File: src/rtl/debug_pkg.sv
// Shared command codes and controller state encoding for the debug unit.
package debug_pkg;

  localparam logic [7:0] CMD_RUN   = 8'h63;
  localparam logic [7:0] CMD_STEP  = 8'h73;
  localparam logic [7:0] CMD_RESET = 8'h72;

  typedef enum logic [2:0] {
    IDLE,
    RUN,
    STEP,
    DUMP_ADDR,
    DUMP_LOAD,
    DUMP_SEND,
    DUMP_WAIT,
    DONE
  } state_t;

  function automatic logic in_dump(input state_t s);
    return (s == DUMP_ADDR) || (s == DUMP_LOAD) || (s == DUMP_SEND) || (s == DUMP_WAIT);
  endfunction

endpackage

File: src/rtl/dump_serializer.sv
// Holds one captured 32-bit word and presents it a byte at a time, MSB first.
module dump_serializer (
  input  logic        clk_i,
  input  logic        rst_ni,
  input  logic        load_i,
  input  logic [31:0] word_i,
  input  logic        advance_i,
  output logic [7:0]  byte_o,
  output logic        last_o
);

  logic [31:0] word_q, word_d;
  logic [1:0]  idx_q, idx_d;

  always_comb begin
    word_d = word_q;
    idx_d  = idx_q;
    if (load_i) begin
      word_d = word_i;
      idx_d  = '0;
    end else if (advance_i) begin
      idx_d = idx_q + 2'd1;
    end
  end

  always_ff @(posedge clk_i or negedge rst_ni) begin
    if (!rst_ni) begin
      word_q <= '0;
      idx_q  <= '0;
    end else begin
      word_q <= word_d;
      idx_q  <= idx_d;
    end
  end

  always_comb begin
    byte_o = word_q[31:24];
    case (idx_q)
      2'd0:    byte_o = word_q[31:24];
      2'd1:    byte_o = word_q[23:16];
      2'd2:    byte_o = word_q[15:8];
      default: byte_o = word_q[7:0];
    endcase
  end

  assign last_o = (idx_q == 2'd3);

endmodule

File: src/rtl/debug_unit_ctrl.sv
// UART-driven debug controller: run/step the datapath, then stream its debug
// words out over the transmitter.
module debug_unit_ctrl
  import debug_pkg::*;
#(
  parameter int DUMP_WORDS = 48,
  parameter int MAX_CYCLES = 1024
) (
  input  logic        clk,
  input  logic        reset,
  input  logic [7:0]  rx_data,
  input  logic        rx_done,
  output logic [7:0]  tx_data,
  output logic        tx_start,
  input  logic        tx_done,
  input  logic        cpu_halt,
  output logic        cpu_enable,
  output logic        cpu_reset,
  output logic [7:0]  dump_addr,
  input  logic [31:0] dump_data,
  output logic        led_idle,
  output logic        led_data_available,
  output logic        sent_flag,
  output logic [7:0]  send_counter
);

  localparam int              CW         = $clog2(MAX_CYCLES + 1);
  localparam logic [CW-1:0]   CYC_LIMIT  = CW'(MAX_CYCLES);
  localparam logic [7:0]      LAST_ADDR  = 8'(DUMP_WORDS - 1);

  state_t        state_q, state_d;
  logic [CW-1:0] cyc_q, cyc_d;
  logic [7:0]    addr_q, addr_d;
  logic [7:0]    cnt_q, cnt_d;
  logic          sent_q, sent_d;
  logic          cpu_rst_q, cpu_rst_d;

  logic       ser_load, ser_adv, ser_last;
  logic [7:0] ser_byte;

  dump_serializer u_ser (
    .clk_i     (clk),
    .rst_ni    (reset),
    .load_i    (ser_load),
    .word_i    (dump_data),
    .advance_i (ser_adv),
    .byte_o    (ser_byte),
    .last_o    (ser_last)
  );

  always_comb begin
    state_d    = state_q;
    cyc_d      = cyc_q;
    addr_d     = addr_q;
    cnt_d      = cnt_q;
    sent_d     = sent_q;
    cpu_rst_d  = 1'b0;
    cpu_enable = 1'b0;
    tx_start   = 1'b0;
    ser_load   = 1'b0;
    ser_adv    = 1'b0;
    case (state_q)
      IDLE: begin
        cyc_d = '0;
        if (rx_done) begin
          case (rx_data)
            CMD_RUN:   begin state_d = RUN;  sent_d = 1'b0; end
            CMD_STEP:  begin state_d = STEP; sent_d = 1'b0; end
            CMD_RESET: begin cpu_rst_d = 1'b1; sent_d = 1'b0; end
            default:   ;
          endcase
        end
      end
      RUN: begin
        // Enable is combinational on cpu_halt so it drops in the exit cycle itself.
        if (cpu_halt || (cyc_q == CYC_LIMIT)) begin
          state_d = DUMP_ADDR;
          addr_d  = '0;
          cnt_d   = '0;
          sent_d  = 1'b0;
        end else begin
          cpu_enable = 1'b1;
          cyc_d      = cyc_q + 1'b1;
        end
      end
      STEP: begin
        cpu_enable = !cpu_halt;
        state_d    = DUMP_ADDR;
        addr_d     = '0;
        cnt_d      = '0;
        sent_d     = 1'b0;
      end
      DUMP_ADDR: state_d = DUMP_LOAD;
      DUMP_LOAD: begin
        ser_load = 1'b1;
        state_d  = DUMP_SEND;
      end
      DUMP_SEND: begin
        tx_start = 1'b1;
        state_d  = DUMP_WAIT;
      end
      DUMP_WAIT: begin
        if (tx_done) begin
          cnt_d = cnt_q + 8'd1;
          if (!ser_last) begin
            ser_adv = 1'b1;
            state_d = DUMP_SEND;
          end else if (addr_q == LAST_ADDR) begin
            state_d = DONE;
            sent_d  = 1'b1;
          end else begin
            addr_d  = addr_q + 8'd1;
            state_d = DUMP_ADDR;
          end
        end
      end
      DONE:    state_d = IDLE;
      default: state_d = IDLE;
    endcase
  end

  always_ff @(posedge clk or negedge reset) begin
    if (!reset) begin
      state_q   <= IDLE;
      cyc_q     <= '0;
      addr_q    <= '0;
      cnt_q     <= '0;
      sent_q    <= 1'b0;
      cpu_rst_q <= 1'b0;
    end else begin
      state_q   <= state_d;
      cyc_q     <= cyc_d;
      addr_q    <= addr_d;
      cnt_q     <= cnt_d;
      sent_q    <= sent_d;
      cpu_rst_q <= cpu_rst_d;
    end
  end

  assign tx_data            = ser_byte;
  assign cpu_reset          = cpu_rst_q;
  assign dump_addr          = addr_q;
  assign send_counter       = cnt_q;
  assign sent_flag          = sent_q;
  assign led_idle           = (state_q == IDLE);
  assign led_data_available = in_dump(state_q);

endmodule
File: config.mk
export PLATFORM = asap7
export DESIGN_NAME = debug_unit_ctrl
export DESIGN_NICKNAME = d
export VERILOG_FILES = /design/src/rtl/debug_pkg.sv /design/src/rtl/dump_serializer.sv /design/src/rtl/debug_unit_ctrl.sv
export SDC_FILE = /design/constraint.sdc
export NUM_CORES = 1
export LEC_CHECK = 0
export BUFFER_PORTS_ARGS = -buffer_cell BUFx2_ASAP7_75t_R
export CAP_MARGIN = 20
export CORE_MARGIN = 3
export CORE_UTILIZATION = 51
export CORNER = BC
export DETAILED_ROUTE_END_ITERATION = 16
export PLACE_DENSITY = 0.73
export SLEW_MARGIN = 0
export SYNTH_ARGS = -nofsm -noshare
export SYNTH_HDL_FRONTEND = slang
export SYNTH_SLANG_ARGS = --single-unit
export TNS_END_PERCENT = 1
File: constraint.sdc
# times in ps, capacitances in fF
create_clock -name clk -period 410 [get_ports clk]
set_input_delay 20.5 -clock clk [delete_from_list [all_inputs] [get_ports clk]]
set_output_delay 20.5 -clock clk [all_outputs]
set_load 1 [all_outputs]
==> impl_results.md, run 1 <==
* Main combinational cell family by area after synthesis: simple AND/OR/NAND/NOR gates
* Reg-to-reg slack, setup at around 170 ps
* First-pass GRT wire length at approximately 2000 µm
* Starting Density at between 50% and 60%
* Port bufs at 74
* Worst-Margin Slew at 220 ps
* Count of final setup violators at 0
* Via count at between 4,000 and 5,000
* DRT iter0 DRCs at 140
* Hold_sp: dump_data[30]
* Syn Area/Cell at 0.138 µm²
* Post CTS Setup Buffer Count at 0
* Post_cts resized at 0
* HP Class: in -> reg
* CTS Buf Count at 9
* FF+latch area at about 25 µm²
* First-pass DRT Iterations at 4
* Post-route ant nets at 0
* CTS root buffer: BUFx2
* Cells along the critical path: INVx3, OR4x1, OR2x2, NAND2x1, BUFx2
* Final net count at between 600 and 700
* Xor/xnor cell area share of the yosys netlist at less than 1%
* Max-cap violations at 0
* Overflow after GRT at 0
* DPL Wire Length at slightly below 1000 µm
* Clk sink count at 66
* H-tree levels at 3
* Simple-gate share of the synthesized area at 24.1%
* FFs w/ async S/R, synth at between 90% and 100%
* WL/cell at 1.98 µm
* Die area at about 270 µm²
* Synthesized flop and latch total at 66
* Crit path capture type: primary output
* Io pins at 75
* Worst path slowest cell: DFFASRHQNx1
* Final Skew at around 3.5 ps
* Pwr Density at between 15,000 and 20,000 nW/µm²
* Largest net degree at the start of global routing at 67
* Post-route insts no fill at ~660
* Core Box Area at about 100 µm²
* Worst EP required at ~390 ps
* Fmax at 3820 MHz
* Synthesis-to-layout area growth at 24.9%
* # diodes at 0
* WHS at slightly below 5 ps
* Post-synth cell types at 37
* Hold path cells at 3
* DRC at 0
* Synth warn at 1
* DP Cell Count at around 600
* Area taken by multi-input logic gates at between 20 and 30 µm²
* Final WL at between 1000 and 1500 µm
* Max-slew violation count at 0
* Final hold vios at 0
* Die W at approximately 16 µm
* Pleak at approximately 0.034 µW
* Post-synthesis instance area at about 56 µm²
* GPL Wtd Cong at ~0.53
* CTS Buffer Depth at 2
* Cell family with most CP delay: simple AND/OR/NAND/NOR gates
* Max rail drop VDD at between 6 and 7 mV
* RR Startpoint: state_q[1]
* CP Buf/Inv Count at 2
* Minimum clock period at around 260 ps
* R2r worst-path depth at 5
* Adder-cell share of the synthesized area at 0%
* CTS tree: done
* CTS Hold Buffers Added at 49
* Fin crit share at a little under two thirds
* Share of post-route cells with drive strength above 1 at a little under two fifths
* Reg2reg end: u_ser.word_q[15]
* RSZ-0062 raised after global routing: false
* Outcome: completed
* Clock latency at the later pin of the worst-skew pair at between 40 and 50 ps
* Seq/Total Area, Yosys at 44.9%
* Slowest stage delay, CP at 69 ps
* Post-synthesis compound-gate area fraction at 22.3%
* Hold Crit Endpoint: u_ser.word_q[30]
* Die Y at 16.5 µm
* Vias per cell at 6.77
* TNS Setup at 0 ps
* Vias in the first global route at roughly 4,100
* Row count at 37
* Setup Crit Path Kind: reg -> out
* Top FF cell, synth: DFFASRHQNx1
* CP max FO at 17
* Commonest non-fill, non-tap cell in the layout: BUFx2
* CTS clk-pin slew, worst paths at 24 ps
* Most frequent cells in the layout: BUFx2, DFFASRHQNx1, TIEHIx1, AO21x1, INVx1
* Overall routing resource usage at roughly 6%
* Worst path arrival time at ~240 ps
* Syn Inst Count at around 410
* Max_slew headroom at between 30% and 40%
* # fillers at roughly 540
* Critical Path Source Type: flop
worst min-delay path, delay by kind of cell:
family	cells	cell delay [ps]
simple gates	1	20
buf+inv	1	11
compound gates	1	12
report_power, final:
group	switching, µW	internal (µW)
clock network	88.5	97.7
logic	295	290
registers	76.1	293
worst max-delay path by stage:
stage	from	endpoint	slack [ps]	cells after the start
floorplan	dump_addr[0]	sent_flag	203	5
global placement	state_q[1]	u_ser.word_q[7]	180	5
detailed placement	state_q[1]	u_ser.word_q[7]	176	5
CTS	state_q[2]	cpu_enable	147	5
global route	state_q[2]	cpu_enable	137	5
finish	state_q[2]	cpu_enable	148	5
metrics by stage:
| stage | total power, µW | setup WS [ps] | util (%) | instance area (µm²) |
|---|---|---|---|---|
| floorplan | 889 | 203 | - | 58.6 |
| global placement | 945 | 180 | 61.6 | 64.2 |
| detailed placement | 951 | 176 | 61.6 | 64.2 |
| CTS | 1140 | 147 | 66.8 | 69.5 |
| global route | 1190 | 137 | 66.9 | 69.6 |
| finish | 1140 | 148 | 66.9 | 69.6 |
metal layers:
metal	share of wire [%]	routed length, µm	track usage [%]	vias up
M7	0	0	0	-
M6	0	0	0	0
M5	7.1	93	3.05	0
M4	12	157	2.63	63
M3	47	620	11.2	331
M2	34	440	11.9	2392
M1	-	-	-	1695
logic make-up (layout without fill, tap and decap cells):
family                 Yosys count  after routing
other                            1             66
flip-flops                      66             66
AO/OA/AOI/OAI                  119            119
buffers and inverters           74            192
AND/OR/NAND/NOR                143            143
XOR/XNOR                         2              2
state kept, by name, summed over array words and instances, names as in the netlist:
| name | count |
|---|---|
| u_ser.idx_q | 2 |
| u_ser.word_q | 32 |
| state_q | 3 |
| dump_addr | 8 |
| sent_flag | 1 |
| cpu_reset | 1 |
| cyc_q | 11 |
| send_counter | 8 |
synthesized netlist by cell type, types with 5 or more instances:
| master | n | area [µm²] |
|---|---|---|
| DFFASRHQNx1 | 66 | 25.0 |
| AO21x1 | 56 | 4.90 |
| INVx1 | 45 | 1.97 |
| NOR2x1 | 37 | 3.24 |
| AND2x2 | 24 | 2.10 |
| OA211x2 | 19 | 2.22 |
| OAI21x1 | 15 | 1.75 |
| OR4x1 | 15 | 1.53 |
| BUFx2 | 14 | 1.02 |
| OR3x1 | 14 | 1.22 |
| AND3x1 | 13 | 1.14 |
| NAND2x1 | 11 | 0.962 |
| OR2x2 | 8 | 0.700 |
| AOI21x1 | 7 | 0.816 |
| OA21x2 | 7 | 0.714 |
| BUFx3 | 5 | 0.437 |
| OAI22x1 | 5 | 0.729 |
| OR5x1 | 5 | 0.583 |
cell type report:
| class | instances | area share (%) |
|---|---|---|
| clock buffers | 14 | 2.37 |
| clock inverters | 2 | 0.251 |
| inverters | 50 | 3.27 |
| multi-input cells | 264 | 37.6 |
| flip-flops and latches | 66 | 35.9 |
| well taps | 74 | 3.10 |
| tie cells | 66 | 4.15 |
| repair buffers | 126 | 13.3 |
No activity file was read; power rests on OpenSTA's default activity.
==> inputs of run 2 (changes only) <==
PLACE_DENSITY = 0.76   (was 0.73)
clock period = 235 ps   (was 410 ps; I/O delays follow)
==> impl_results.md, run 2 (same netlist as run 1, synthesis figures left out) <==
* Max-slew violation count at 0
* Worst-Margin Slew at between 80 and 90 ps
* Pre-CTS WS at 22.6 ps
* Switching Share at about 40%
* Int Power at between 1000 and 1500 µW
* Crit path capture type: primary output
* Critical Path Source Type: flop
* Row count at 37
* Switching pwr at between 800 and 900 µW
* Outcome: completed
* Pwr Density at ~28,000 nW/µm²
* Commonest non-fill, non-tap cell in the layout: BUFx2
* Setup WS post-layout at roughly 13 ps
* DPL Wire Length at between 900 and 1000 µm
* Cells along the critical path: AND4x1, AND5x2, OR2x6, NAND2x1, BUFx2
* # diodes at 0
* Worst path arrival time at between 200 and 250 ps
* Max-cap violations at 0
* Share of post-route cells with drive strength above 1 at between 40% and 50%
* Worst path slowest cell: DFFASRHQNx1
* Minimum clock period at about 220 ps
* CTS Buffer Depth at 2
* WL/cell at ~1.9 µm
* DRT iter0 DRCs at ~170
* Final net count at 687
* Die area at 271 µm²
* Final WL at ~1400 µm
* CTS Buf Count at 9
* DRC at 0
* Io pins at 75
* Post-route insts no fill at between 700 and 800
* Clk sink count at 66
* H-tree levels at 3
* Pleak at between 0.03 and 0.04 µW
* Largest net degree at the start of global routing at 50
* Via count at approximately 4,700
* TNS Setup at 0 ps
* Clock network power share at between 10% and 20%
* RSZ-0062 raised after global routing: false
* Most frequent cells in the layout: BUFx2, DFFASRHQNx1, TIEHIx1, AO21x1, INVx1
* HP Class: in -> reg
* Vias per cell at about 6.6
* Starting Density at 53.5%
* CP max FO at 17
* CTS tree: done
* Die W at roughly 16 µm
* CTS clk-pin slew, worst paths at 24 ps
* Post-route ant nets at 0
* DP Cell Count at 610
* Setup Crit Path Kind: reg -> out
* Vias in the first global route at 4,454
* Fmax at 4510 MHz
* Max FFs per register at 32
* First-pass GRT wire length at about 2100 µm
* Die Y at 16.5 µm
* Max rail drop VDD at 11.4 mV
* Comb pwr share at approximately 58%
* Worst EP required at 223 ps
* Core Box Area at roughly 100 µm²
* Synthesis-to-layout area growth at 33.1%
* Seq pwr share at between 20 and 30%
* Slowest stage delay, CP at 52 ps
* Largest regs: u_ser.word_q: 32 flops, cyc_q: 11 flops
* CTS root buffer: BUFx2
* Cell family with most CP delay: simple AND/OR/NAND/NOR gates
* GPL Wtd Cong at roughly 0.55
* First-pass DRT Iterations at 3
* WHS at ~4.7 ps
* Count of final setup violators at 0
* CP Buf/Inv Count at 1
* Overflow after GRT at 0
* Fin crit share at ~94%
* Overall routing resource usage at under 10%
* Port bufs at 74
* Clock latency at the later pin of the worst-skew pair at roughly 46 ps
* Max_slew headroom at between 70% and 80%
* Final Skew at about 3.4 ps
* Post-Route Utilization at 71.2%
* Biggest register: u_ser.word_q
* Final hold vios at 0
[run 2: cell count changes in the layout (fill, tap and decap cells not counted), sizes merged]
cell	before	now
BUF	140	198
INV	52	53
[run 2: path summary, 6_finish.rpt]
check | depth (start not counted) | from | to | slack (ps)
max | 5 | cyc_q[9] | cpu_enable | 13
min | 4 | rx_data[4] | cpu_reset | 5
max reg2reg | 5 | dump_addr[1] | sent_flag | 19
min reg2reg | 1 | sent_flag | sent_flag | 40
max in group asynchronous | 5 | reset | send_counter[0] | 195
min in group asynchronous | 5 | reset | cyc_q[7] | 8
[run 2: per-stage QoR]
stage                     area [µm²]  total power (µW)
after floorplan                 58.6              1550
after global placement          65.5              1680
after detailed placement        65.5              1690
after CTS                       73.7              2080
after global routing            74.2              2170
final                           74.2              2100
[run 2: repair_timing]
item	in CTS	in global routing
hold buffers	87	1
gates resized for setup	1	1
setup buffers	3	4
setup endpoints to repair	9	1
cloned	0	0
endpoints found under the hold margin	56	3
[run 2: power by group through the flow]
stage               Sequential [µW]  Clock (µW)  Combinational [µW]
global placement                627           0                1050
detailed placement              630           0                1060
floorplan                       602           0                 949
global route                    604         307                1260
CTS                             600         292                1190
finish                          598         289                1210
[run 2: routing by layer]
metal  GRT usage [%]  wire, µm
M7                 0         0
M6                 0         0
M5              3.08        98
M4              2.42       169
M3              12.1       672
M2              11.9       431
[run 2: final cells by class]
type | instances | area, µm²
Fill cell | 519 | 29.9
Inverter | 50 | 2.27
Clock inverter | 3 | 0.248
Timing Repair Buffer | 185 | 14.0
Tap cell | 74 | 2.16
Sequential cell | 66 | 25.0
Tie cell | 66 | 2.89
Clock buffer | 13 | 1.31
Multi-Input combinational cell | 264 | 26.3
[run 2: tightest hold or removal path, cell delays in order]
cell,delay [ps]
BUFx2,11
AND4x1,13
AND5x1,17
BUFx2,12
==> inputs of run 3 (changes only) <==
--- a/config.mk
+++ b/config.mk
@@ -9,11 +9,13 @@
 export CAP_MARGIN = 20
 export CORE_MARGIN = 3
-export CORE_UTILIZATION = 51
+export CORE_UTILIZATION = 25
 export CORNER = BC
 export DETAILED_ROUTE_END_ITERATION = 16
-export PLACE_DENSITY = 0.76
+export PLACE_DENSITY = 0.43
 export SLEW_MARGIN = 0
 export SYNTH_ARGS = -nofsm -noshare
 export SYNTH_HDL_FRONTEND = slang
+export SYNTH_HIERARCHICAL = 1
+export SYNTH_MINIMUM_KEEP_SIZE = 0
 export SYNTH_SLANG_ARGS = --single-unit
 export TNS_END_PERCENT = 1
==> constraint.sdc (replaced) <==
# times in ps, capacitances in fF
create_clock -name clk -period 235 [get_ports clk]
set_input_delay 11.75 -clock clk [delete_from_list [all_inputs] [get_ports clk]]
set_output_delay 11.75 -clock clk [all_outputs]
set_load 10 [all_outputs]
==> impl_results.md, run 3 <==
* Commonest non-fill, non-tap cell in the layout: BUFx2
* Worst path slowest cell: DFFASRHQNx1
* Clk sink count at 66
* Slowest stage delay, CP at 45 ps
* Synthesis-to-layout area growth at 35.6%
* First-pass GRT wire length at about 2400 µm
* DRT iter0 DRCs at between 100 and 150
* H-tree levels at 3
* Final WL at about 1500 µm
* Post-layout instance area at 76.1 µm²
* Most frequent cells in the layout: BUFx2, DFFASRHQNx1, TIEHIx1, AO21x1, INVx1
* Largest regs: u_ser/word_q: 32 flops, cyc_q: 11 flops
* Post-synthesis instance area at roughly 56 µm²
* CTS Buf Count at 9
* Setup WS post-layout at 8.25 ps
* Overflow after GRT at 0
* # diodes at 0
* DRC at 0
* Syn Inst Count at between 400 and 500
* CTS tree: done
* Pre-CTS WS at approximately 16 ps
* RSZ-0062 raised after global routing: false
* Vias in the first global route at around 4,400
* Top cells by count, synth: DFFASRHQNx1, AO21x1, INVx1, NOR2x1, AND2x2
* Fmax at between 4000 and 5000 MHz
* Yosys top cell by area: DFFASRHQNx1
* Die Y at approximately 21 µm
* CP max FO at 7
* Pwr Density at slightly below 30,000 nW/µm²
* Synthesized flop and latch total at 66
* Pleak at around 0.039 µW
* Max FFs per register at 32
* FFs w/ async S/R, synth at between 90% and 100%
* Critical Path Source Type: flop
* Post-route insts no fill at 763
* WL M3 at about 680 µm
* Final Skew at 2.60 ps
* Post-Route Utilization at a little over a third
* Row count at 54
* Port bufs at 74
* Overall routing resource usage at between 4 and 5%
* Core Box Area at 218 µm²
* Largest net degree at the start of global routing at between 40 and 50
* WL M4 at 200 µm
* Biggest register: u_ser/word_q
* CTS clk-pin slew, worst paths at between 15 and 20 ps
* Top FF cell, synth: DFFASRHQNx1
* Clock latency at the later pin of the worst-skew pair at approximately 48 ps
* Dominant cells by area after synthesis: DFFASRHQNx1, AO21x1, NOR2x1
* HP Class: in -> reg
* TNS Setup at 0 ps
* Most common cell on crit path: BUFx6f
* Worst path arrival time at between 200 and 250 ps
* Area after DPL at between 60 and 70 µm²
* Worst EP required at 223 ps
* Max_slew headroom at around two thirds
* Post-synth cell types at 38
* Fin crit share at a little over nine tenths
* DP Cell Count at around 650
* Crit path capture type: primary output
* Syn Area/Cell at roughly 0.14 µm²
* Final hold vios at 0
* DPL Wire Length at 1120 µm
* Cells along the critical path: AND4x1, AND5x1, AO21x1, BUFx6f, NAND2x1, BUFx6f
* Via count at 4,696
* Die W at between 20 and 25 µm
* Seq/Total Area, Yosys at 44.5%
* Count of final setup violators at 0
* Die area at 440 µm²
* Most frequent cell after synthesis: DFFASRHQNx1
* Starting Density at between 20% and 30%
* Final net count at slightly below 700
* Worst-Margin Slew at 105 ps
* Synth warn at 33
* WL/cell at between 1.5 and 2 µm
* GPL Wtd Cong at about 0.52
* Max-slew violation count at 0
* First-pass DRT Iterations at 4
* Outcome: completed
* CTS Buffer Depth at 2
* Vias per cell at ~6
* Minimum clock period at 227 ps
* Setup Crit Path Kind: reg -> out
* CTS root buffer: BUFx4
* Max-cap violations at 0
* Io pins at 75
* WL M2 at 595 µm
* Share of post-route cells with drive strength above 1 at a little over two fifths
* Max rail drop VDD at around 11 mV
* Post-route ant nets at 0
* Yosys top cell area share at around 45%
[run 3: changes by cell type in the layout (fill, tap and decap cells not counted), sizes merged, moves of 3 or more]
cell	delta
AO32	-3
OR4	-5
NAND2	+4
INV	+3
OA211	-6
AND2	+5
OR2	-5
BUF	+3
AO221	+8
OAI22	-3
AND3	+7
AOI21	-5
[run 3: cells by family after synthesis]
family          count (synthesis)  synth area share (%)
simple gates                  153                  25.4
compound gates                107                  20.0
buf+inv                        76                  8.13
flops                          66                  44.5
xor+xnor                        6                  1.71
other cells                     2                 0.156
[run 3: layout make-up]
| cell class | instances | area [µm²] |
|---|---|---|
| tap | 108 | 3.15 |
| sequential | 66 | 25.0 |
| tie | 66 | 2.89 |
| fill | 1109 | 142 |
| multi-input combinational | 266 | 26.5 |
| clock inverter | 3 | 0.248 |
| timing repair buffer | 189 | 14.4 |
| clock buffer | 12 | 1.56 |
| inverter | 53 | 2.35 |
[run 3: worst paths after layout]
check | startpoint | end | slack [ps] | depth (start not counted)
max in group asynchronous | reset | u_ser/word_q[10] | 183 | 5
min in group asynchronous | reset | u_ser/word_q[1] | 9 | 5
max | cyc_q[5] | cpu_enable | 8 | 6
min reg2reg | send_counter[7] | send_counter[7] | 39 | 1
max reg2reg | dump_addr[3] | dump_addr[7] | 18 | 5
min | tx_done | send_counter[0] | 3 | 4
[run 3: timing repair]
item | CTS | global route
gates cloned | 0 | 0
setup buffers | 4 | 4
resized for setup | 3 | 2
setup endpoints to repair | 9 | 1
hold buffers | 87 | 0
endpoints found under the hold margin | 58 | 0
[run 3: worst max-delay path: cells and delay by family, from the launching register on]
family | cells | cell delay, ps
flip-flops | 1 | 45
AND/OR/NAND/NOR | 3 | 68
AO/OA/AOI/OAI | 1 | 19
buffers and inverters | 2 | 33
[run 3: routing by layer]
layer | up-vias | part of all wire [%] | track usage, %
M1 | 1821 | - | -
M2 | 2629 | 39 | 9.00
M3 | 206 | 44 | 7.56
M4 | 40 | 13 | 3.05
M5 | 0 | 3.4 | 1.06
M6 | 0 | 0 | 0
M7 | - | 0 | 0
[run 3: stage by stage]
stage / hold WS [ps] / total power, µW
floorplan: -5.15 / 1640
global placement: 25.9 / 1820
detailed placement: 26.0 / 1820
CTS: 0.497 / 2260
global route: 0.697 / 2350
finish: 2.55 / 2260
[run 3: power breakdown]
part	internal, µW	leakage [µW]	switching (µW)	total [µW]
registers	513	0.00707	81.4	594
clock network	175	0.00147	163	337
logic	575	0.0302	758	1330
total	1260	0.0388	1000	2260
